[src/rtl/hash_arbiter.sv]
// Shares one SHAKE core among NUM_REQ hash clients; latches starts, grants round-robin, routes to owner until force-done ack.
// Define HASH_ARB_FIXED_PRIO_EN to make the lowest pending index always win instead of round-robin.
module hash_arbiter #(
   parameter int NUM_REQ = 3,
   parameter int ADDR_W  = 5
) (
   input  logic                    i_clk,
   input  logic                    i_rst,
   input  logic [NUM_REQ-1:0]      i_req_start,
   input  logic [32*NUM_REQ-1:0]   i_req_data_in,
   input  logic [32*NUM_REQ-1:0]   i_req_in_len,
   input  logic [32*NUM_REQ-1:0]   i_req_out_len,
   input  logic [NUM_REQ-1:0]      i_req_ready,
   input  logic [NUM_REQ-1:0]      i_req_force_done,
   output logic [ADDR_W-1:0]       o_req_addr,
   output logic [NUM_REQ-1:0]      o_req_rd_en,
   output logic [31:0]             o_req_data_out,
   output logic [NUM_REQ-1:0]      o_req_valid,
   output logic [NUM_REQ-1:0]      o_req_force_done_ack,
   output logic [NUM_REQ-1:0]      o_grant,
   output logic                    o_hash_start,
   output logic [31:0]             o_hash_data_in,
   output logic [31:0]             o_hash_input_length,
   output logic [31:0]             o_hash_output_length,
   output logic                    o_hash_data_out_ready,
   output logic                    o_hash_force_done,
   input  logic [ADDR_W-1:0]       i_hash_addr,
   input  logic                    i_hash_rd_en,
   input  logic [31:0]             i_hash_data_out,
   input  logic                    i_hash_data_out_valid,
   input  logic                    i_hash_force_done_ack
);
   localparam int IDX_W = $clog2(NUM_REQ);

   typedef enum logic [1:0] {IDLE, GRANT, BUSY, FLUSH} state_t;
   state_t state, state_nxt;

   logic [NUM_REQ-1:0] pend, grant, win_oh, win_clr;
   logic [IDX_W-1:0]   owner, rr_ptr, win;
   logic               win_vld;
   logic [31:0]        in_len, out_len, win_in_len, win_out_len, own_data;
   logic               own_ready, own_fd, force_done, busy, take, done;

`ifndef HASH_ARB_FIXED_PRIO_EN
   logic [2*NUM_REQ-1:0] pend_dbl;
   logic [IDX_W-1:0]     off;
   logic [IDX_W:0]       sum;
`endif

   always_comb begin
      win     = '0;
      win_vld = 1'b0;
`ifdef HASH_ARB_FIXED_PRIO_EN
      for (int i = NUM_REQ-1; i >= 0; i--) begin
         if (pend[i]) begin
            win     = IDX_W'(i);
            win_vld = 1'b1;
         end
      end
`else
      // Rotate pending so bit 0 is rr_ptr, pick first set, then rotate the offset back.
      pend_dbl = {pend, pend} >> rr_ptr;
      off      = '0;
      for (int j = NUM_REQ-1; j >= 0; j--) begin
         if (pend_dbl[j]) begin
            off     = IDX_W'(j);
            win_vld = 1'b1;
         end
      end
      sum = {1'b0, rr_ptr} + {1'b0, off};
      if (sum >= (IDX_W+1)'(NUM_REQ))
         sum = sum - (IDX_W+1)'(NUM_REQ);
      win = sum[IDX_W-1:0];
`endif
   end

   always_comb begin
      win_in_len  = '0;
      win_out_len = '0;
      own_data    = '0;
      own_ready   = 1'b0;
      own_fd      = 1'b0;
      for (int i = 0; i < NUM_REQ; i++) begin
         if (win == IDX_W'(i)) begin
            win_in_len  = i_req_in_len[32*i +: 32];
            win_out_len = i_req_out_len[32*i +: 32];
         end
         if (owner == IDX_W'(i)) begin
            own_data  = i_req_data_in[32*i +: 32];
            own_ready = i_req_ready[i];
            own_fd    = i_req_force_done[i];
         end
      end
   end

   assign busy    = (state == BUSY);
   assign take    = (state == IDLE) && win_vld;
   assign done    = (state == FLUSH) && i_hash_force_done_ack;
   assign win_oh  = {{(NUM_REQ-1){1'b0}}, 1'b1} << win;
   assign win_clr = take ? win_oh : '0;

   always_comb begin
      state_nxt = state;
      case (state)
         IDLE:    if (win_vld) state_nxt = GRANT;
         GRANT:   state_nxt = BUSY;
         BUSY:    if (own_fd) state_nxt = FLUSH;
         FLUSH:   if (i_hash_force_done_ack) state_nxt = IDLE;
         default: state_nxt = IDLE;
      endcase
   end

   always_ff @(posedge i_clk) begin
      if (i_rst) begin
         state      <= IDLE;
         pend       <= '0;
         grant      <= '0;
         owner      <= '0;
         rr_ptr     <= '0;
         in_len     <= '0;
         out_len    <= '0;
         force_done <= 1'b0;
      end else begin
         state      <= state_nxt;
         pend       <= (pend & ~win_clr) | i_req_start;
         force_done <= busy & own_fd;
         if (take) begin
            owner   <= win;
            grant   <= win_oh;
            in_len  <= win_in_len;
            out_len <= win_out_len;
         end
         if (done) begin
            grant   <= '0;
            in_len  <= '0;
            out_len <= '0;
            rr_ptr  <= (owner == IDX_W'(NUM_REQ-1)) ? '0 : owner + 1'b1;
         end
      end
   end

   // Owner routing is purely combinational on the registered owner.
   assign o_grant               = grant;
   assign o_hash_start          = (state == GRANT);
   assign o_hash_force_done     = force_done;
   assign o_hash_input_length   = in_len;
   assign o_hash_output_length  = out_len;
   assign o_hash_data_in        = busy ? own_data : '0;
   assign o_hash_data_out_ready = busy & own_ready;
   assign o_req_addr            = busy ? i_hash_addr : '0;
   assign o_req_data_out        = busy ? i_hash_data_out : '0;
   assign o_req_rd_en           = {NUM_REQ{busy & i_hash_rd_en}} & grant;
   assign o_req_valid           = {NUM_REQ{busy & i_hash_data_out_valid}} & grant;
   assign o_req_force_done_ack  = {NUM_REQ{done}} & grant;
endmodule

[config.mk]
export PLATFORM = ihp-sg13g2
export DESIGN_NAME = hash_arbiter
export DESIGN_NICKNAME = d
export VERILOG_FILES = /design/src/rtl/hash_arbiter.sv
export SDC_FILE = /design/constraint.sdc
export NUM_CORES = 1
export LEC_CHECK = 0
export ABC_CLOCK_PERIOD_IN_PS = 1380
export BUFFER_PORTS_ARGS = -buffer_cell sg13g2_buf_2
export CORE_MARGIN = 18
export CORE_UTILIZATION = 42
export CTS_BUF_LIST = sg13g2_buf_8
export DETAILED_ROUTE_END_ITERATION = 8
export PLACE_DENSITY = 0.83
export SYNTH_ARGS = -nofsm -noshare
export SYNTH_HDL_FRONTEND = slang
export SYNTH_SLANG_ARGS = --single-unit
[constraint.sdc]
create_clock -name i_clk -period 1.38 [get_ports i_clk]
set_clock_uncertainty 0.15 [all_clocks]
set_input_delay 0.138 -clock i_clk [delete_from_list [all_inputs] [get_ports i_clk]]
set_output_delay 0.138 -clock i_clk [all_outputs]
set_load 0.1 [all_outputs]
==> out/qor.txt, run 1 <==
Skew-Pair Late Insertion Delay: 220 ps
Commonest cells post-synth: a22oi_1, dfrbpq_1, o21ai_1
Worst Setup Start Kind: flip-flop
Achievable Freq: 672.9 MHz
initial DRC count: 1205
post-route minimum period: 1486 ps
initial antenna violation count: 0
first-pass GRT wire length: 68.51 mm
post-route setup TNS: -1208 ps
top-count cell post-synth: a22oi_1
Final GP Congestion: 0.6194
Via density: 6.626
Setup WS post-layout: -106.2 ps
WL/cell: 41.76 um
Hold Violations, Final: 1
RSZ-0062 raised after global routing: true
Tightest Pin Transition: 236.3 ps
Most used DFF post-synth: dfrbpq_1
row cnt: 39
wire length on Metal3: 21.95 mm
DRC violations left: 0
worst r2r src: rr_ptr[0]$_SDFFE_PP0P_
placed insts: 1149
Design Area, Final: 19750 sq um
Initial Util: 42.82%
Req. time, crit path: 1090 ps
YS warnings: 1
final wirelength: 56.13 mm
Post-Synthesis Cell Area: 9453 sq um
hold crit path type: primary input to flip-flop
Cells after Synth: 556
Hold Crit Depth: 3
share of cells above drive strength 1: 48.14%
post-route insts no fill: 1344
cell at the slowest stage of the critical path: dfrbpq_2
Final nets: 1682
Leak: 451.7 nW
routed via count: 8906
Largest stage delay, worst path: 230 ps
Buf+Inv Stages, Crit Path: 3
Worst-path clk slew: 30 ps
Slew headroom: 90.57%
failing checks: hold timing, fanout limit, setup timing
ANT nets after route: 0
Final Setup Violations: 42
hold_sp: i_req_in_len[68]
dpl cell area: 16060 sq um
Final Cycle Share: 107.7%
CTS Buf Count: 17
tapcells inserted: 0
H-tree Lvls: 4
crit-path cells: buf_8, buf_2, mux2_1, a22oi_1, nor2_2, buf_16
Yosys cell types: 28
final hold slack: -3.364 ps
Top Family by Delay on Critical Path: buffers and inverters
worst reg2reg path depth: 7
FF-to-FF End: o_hash_input_length[20]$_SDFFE_PP0P_
Metal4 wire length: 9.774 mm
cell taking the most area after synthesis: dfrbpq_1
syn_area_per_cell: 17.00 sq um
flop-to-flop setup slack: -50 ps
number of global-route vias before repair: 7908
Chip Height: 186.0 um
CP Capture Type: output port
WP data arrival: 1200 ps
Initial DRT Pass Iterations: 5
#FFs+latches synth: 77
Metal2 WL: 24.09 mm
grt ovf: 0
Final Max Tran Viols: 0
CTS tree: built
DP HPWL: 33.27 mm
Worst Path Max Fanout: 6
worst-case hold path end point: o_hash_input_length[4]$_SDFFE_PP0P_
Clock Path Buffers: 2
Max IR drop VDD: 8017 uV
IO Port Bufs: 486
core area: 22080 sq um
max-fanout violation count: 1
root buf cell: buf_8
Setup CP Type: flip-flop to output port
status: finished, violations left
largest net degree at the start of global routing: 17
PwrDens: 532.9 nW/um^2
die area: 34610 sq um
I/O Pins: 487
Synth top area share: 39.93%
GRT Total Usage: 18.56%
Die Wd: 186.0 um
P&R area growth vs syn: 109.0%
Max Cap Viol: 0
top post-synthesis cells by area: dfrbpq_1, a22oi_1, o21ai_1
sequential cell area fraction in the yosys report: 39.93%
CTS Sinks: 77
Antenna Cells: 0
## tightest hold or removal path, cell delays in order
cell and delay, ps:
buf_2 60, a22oi_1 70, o21ai_1 60
## registers in the layout, summed over array words and instances (netlist names)
name,count
owner,2
pend,3
o_grant,3
o_hash_force_done,1
o_hash_input_length,32
state,2
o_hash_output_length,32
rr_ptr,2
## worst max-delay path by stage
stage,depth (start not counted),end,startpoint
2_1_floorplan,6,o_hash_data_in[15],owner[1]$_SDFFE_PP0P_
3_3_place_gp,7,o_hash_input_length[26]$_SDFFE_PP0P_,pend[1]$_SDFF_PP0_
3_5_place_dp,7,o_hash_output_length[27]$_SDFFE_PP0P_,pend[1]$_SDFF_PP0_
4_1_cts,6,o_hash_data_in[13],owner[1]$_SDFFE_PP0P_
5_1_grt,6,o_hash_data_in[17],owner[1]$_SDFFE_PP0P_
6_report,6,o_hash_data_in[15],owner[1]$_SDFFE_PP0P_
## kinds of logic (layout without fill, tap and decap cells)
group                  count (synthesis)  in the layout  synth area share (%)
other                                  1             77               0.07683
buffers and inverters                 72            784                 15.06
XOR/XNOR                               1              1                0.1537
flip-flops                            77             77                 39.93
multiplexers                          34             34                 6.530
AO/OA/AOI/OAI                        249            249                 27.07
AND/OR/NAND/NOR                      122            122                 11.18
## placed cells by master, fill, tap and decap left out, types with 7 or more instances in the layout
cell / instances
dfrbpq_1: 69
a21oi_1: 9
buf_1: 49
and2_2: 10
nor2_2: 35
mux2_1: 34
buf_2: 442
buf_8: 64
dfrbpq_2: 8
tiehi: 77
buf_4: 21
and2_1: 32
nand2_1: 7
dlygate4sd3_1: 148
o21ai_1: 75
a22oi_1: 163
nor2_1: 14
buf_16: 52
inv_1: 7
## report_power, final
group          internal, W  switching (W)
registers          0.00351       0.000193
logic              0.00201        0.00325
clock network     0.000903       0.000662
total              0.00642        0.00411
## repair_timing
| action | CTS | global route |
|---|---|---|
| resized for setup | 44 | 95 |
| hold buffers | 146 | 2 |
| endpoints found under the setup margin | 82 | 138 |
| hold endpoints to repair | 68 | 2 |
| setup buffers | 10 | 19 |
| pin swaps | 14 | 50 |
## cell type report
cell class / instances / area (sq um)
clock inverters: 3 / 16.33
tie cells: 77 / 558.8
fillers: 565 / 2324
repair buffers: 759 / 10550
multi-input cells: 406 / 4404
flip-flops and latches: 77 / 3787
inverters: 5 / 32.66
clock buffers: 17 / 401.0
## stage by stage
step / hold WS [ps] / power [W] / setup WS [ps] / utilization (%)
2_1_floorplan: 87.30 / 0.006657 / -172.5 / -
3_3_place_gp: 151.4 / 0.008007 / 41.84 / 72.76
3_5_place_dp: 146.5 / 0.008078 / -7.493 / 72.76
4_1_cts: 0.04050 / 0.009946 / -54.47 / 86.52
5_1_grt: -0.5578 / 0.01076 / -175.8 / 89.47
6_report: -3.364 / 0.01053 / -106.2 / 89.47
## layer usage
metal	up-vias	share of wire, %	track usage [%]
Metal1	3643	-	-
Metal4	41	17	6.399
Metal2	4223	43	45.29
Metal5	-	0.57	0.1959
Metal3	999	39	25.25
No activity file was read; power rests on OpenSTA's default activity.
==> run 2: changes to the inputs <==
Settings changed: GPL_TIMING_DRIVEN set to 0, SKIP_LAST_GASP set to 1.
==> out/qor.txt, run 2 <==
stop err: [ERROR DPL-0033] detailed placement checks failed during check placement.
Most used DFF post-synth: dfrbpq_1
Die Wd: 186.0 um
sequential cell area fraction in the yosys report: 39.93%
syn_area_per_cell: 17.00 sq um
cell taking the most area after synthesis: dfrbpq_1
H-tree Lvls: 4
row cnt: 39
CTS Sinks: 77
Commonest cells post-synth: a22oi_1, dfrbpq_1, o21ai_1
Synth top area share: 39.93%
IO Port Bufs: 485
Yosys cell types: 28
stage where the run ended: global routing (5_1_grt)
critical endpoint after global-route timing repair: o_hash_input_length[6]$_SDFFE_PP0P_/D
Cells after Synth: 556
largest net degree at the start of global routing: 17
Initial Util: 42.82%
top post-synthesis cells by area: dfrbpq_1, a22oi_1, o21ai_1
CTS Buf Count: 17
root buf cell: buf_8
Clock Path Buffers: 2
DP HPWL: 31.83 mm
initial antenna violation count: 0
top-count cell post-synth: a22oi_1
#FFs+latches synth: 77
YS warnings: 1
Chip Height: 186.0 um
I/O Pins: 487
status: did not finish
Final GP Congestion: 0.6069
Post-Synthesis Cell Area: 9453 sq um
kind of the worst endpoint: sequential cell input
==> run 2: timing repair <==
item                       CTS
setup buffers               26
hold endpoints to repair    71
setup endpoints to repair  142
resized for setup          309
pin swaps                   60
hold buffers               164
==> run 2: cells by family after synthesis <==
logic type | after synthesis | synth area share (%)
mux | 34 | 6.530
other cells | 1 | 0.07683
xor+xnor | 1 | 0.1537
compound gates | 249 | 27.07
simple gates | 122 | 11.18
buf+inv | 72 | 15.06
flops | 77 | 39.93
==> run 2: per-stage QoR <==
stage          area (sq um)  instances  util [%]  TNS (ps)  worst slack, ps
2_1_floorplan         10050        632         -     -3208           -172.5
3_3_place_gp          14450       1117     65.44    -24.04           -24.04
4_1_cts               19980       1374     90.52     -3826           -89.21
3_5_place_dp          14830       1170     67.18    -39880           -639.8
==> run 3: changes to the inputs <==
Settings changed: CORE_UTILIZATION 42 to 40, CTS_BUF_LIST sg13g2_buf_8 to unset, PLACE_DENSITY 0.83 to unset, PLACE_DENSITY_LB_ADDON set to 0.15.
==> out/qor.txt, run 3 <==
status: did not finish
stage where the run ended: global routing (5_1_grt)
stop err: [ERROR DPL-0033] detailed placement checks failed during check placement.
#FFs+latches synth: 77
sequential cell area fraction in the yosys report: 39.93%
Commonest cells post-synth: a22oi_1, dfrbpq_1, o21ai_1
CTS Sinks: 77
Die Wd: 189.7 um
cell taking the most area after synthesis: dfrbpq_1
initial antenna violation count: 0
top post-synthesis cells by area: dfrbpq_1, a22oi_1, o21ai_1
syn_area_per_cell: 17.00 sq um
top-count cell post-synth: a22oi_1
Compound-Gate Fraction of Synth Area: 27.07%
YS warnings: 1
Cells after Synth: 556
largest net degree at the start of global routing: 17
Most used DFF post-synth: dfrbpq_1
Initial Util: 40.83%
Clock Path Buffers: 2
kind of the worst endpoint: top-level output
post-synthesis simple-gate area fraction: 11.18%
mux contribution to synthesized area: 6.530%
Chip Height: 189.7 um
CTS Buf Count: 17
IO Port Bufs: 485
main combinational cell family by area after synthesis: compound AO/OA/AOI/OAI gates
Synth top area share: 39.93%
DP HPWL: 30.62 mm
Final GP Congestion: 0.6457
xor and xnor fraction of the mapped netlist area: 0.1537%
row cnt: 40
H-tree Lvls: 4
root buf cell: buf_8
Post-Synthesis Cell Area: 9453 sq um
critical endpoint after global-route timing repair: o_hash_data_in[9]
Yosys cell types: 28
I/O Pins: 487
run 3: cell counts after synthesis:
Identical to the previous run, type by type.
run 3: per-stage QoR:
| stage | setup slack [ps] | hold slack, ps | cells | cell area, sq um | util (%) |
|---|---|---|---|---|---|
| after detailed placement | -716.5 | 158.5 | 1170 | 14830 | 64.07 |
| after floorplan | -172.5 | 87.30 | 632 | 10050 | - |
| after global placement | 30.53 | 149.7 | 1117 | 14450 | 62.41 |
| after CTS | -123.3 | 6.054 | 1418 | 21710 | 93.78 |
run 3: repair_timing:
action                                 in CTS
setup buffers                              38
endpoints found under the hold margin      73
pin swaps                                 110
hold buffers                              199
resized for setup                         366
setup endpoints to repair                 148
run 3: cells by family after synthesis:
| family | count (synthesis) |
|---|---|
| and+or+nand+nor | 122 |
| xor gates and xnor gates | 1 |
| buffers and inverters | 72 |
| AOI/OAI and AO/OA | 249 |
| DFF | 77 |
| muxes | 34 |
| other | 1 |
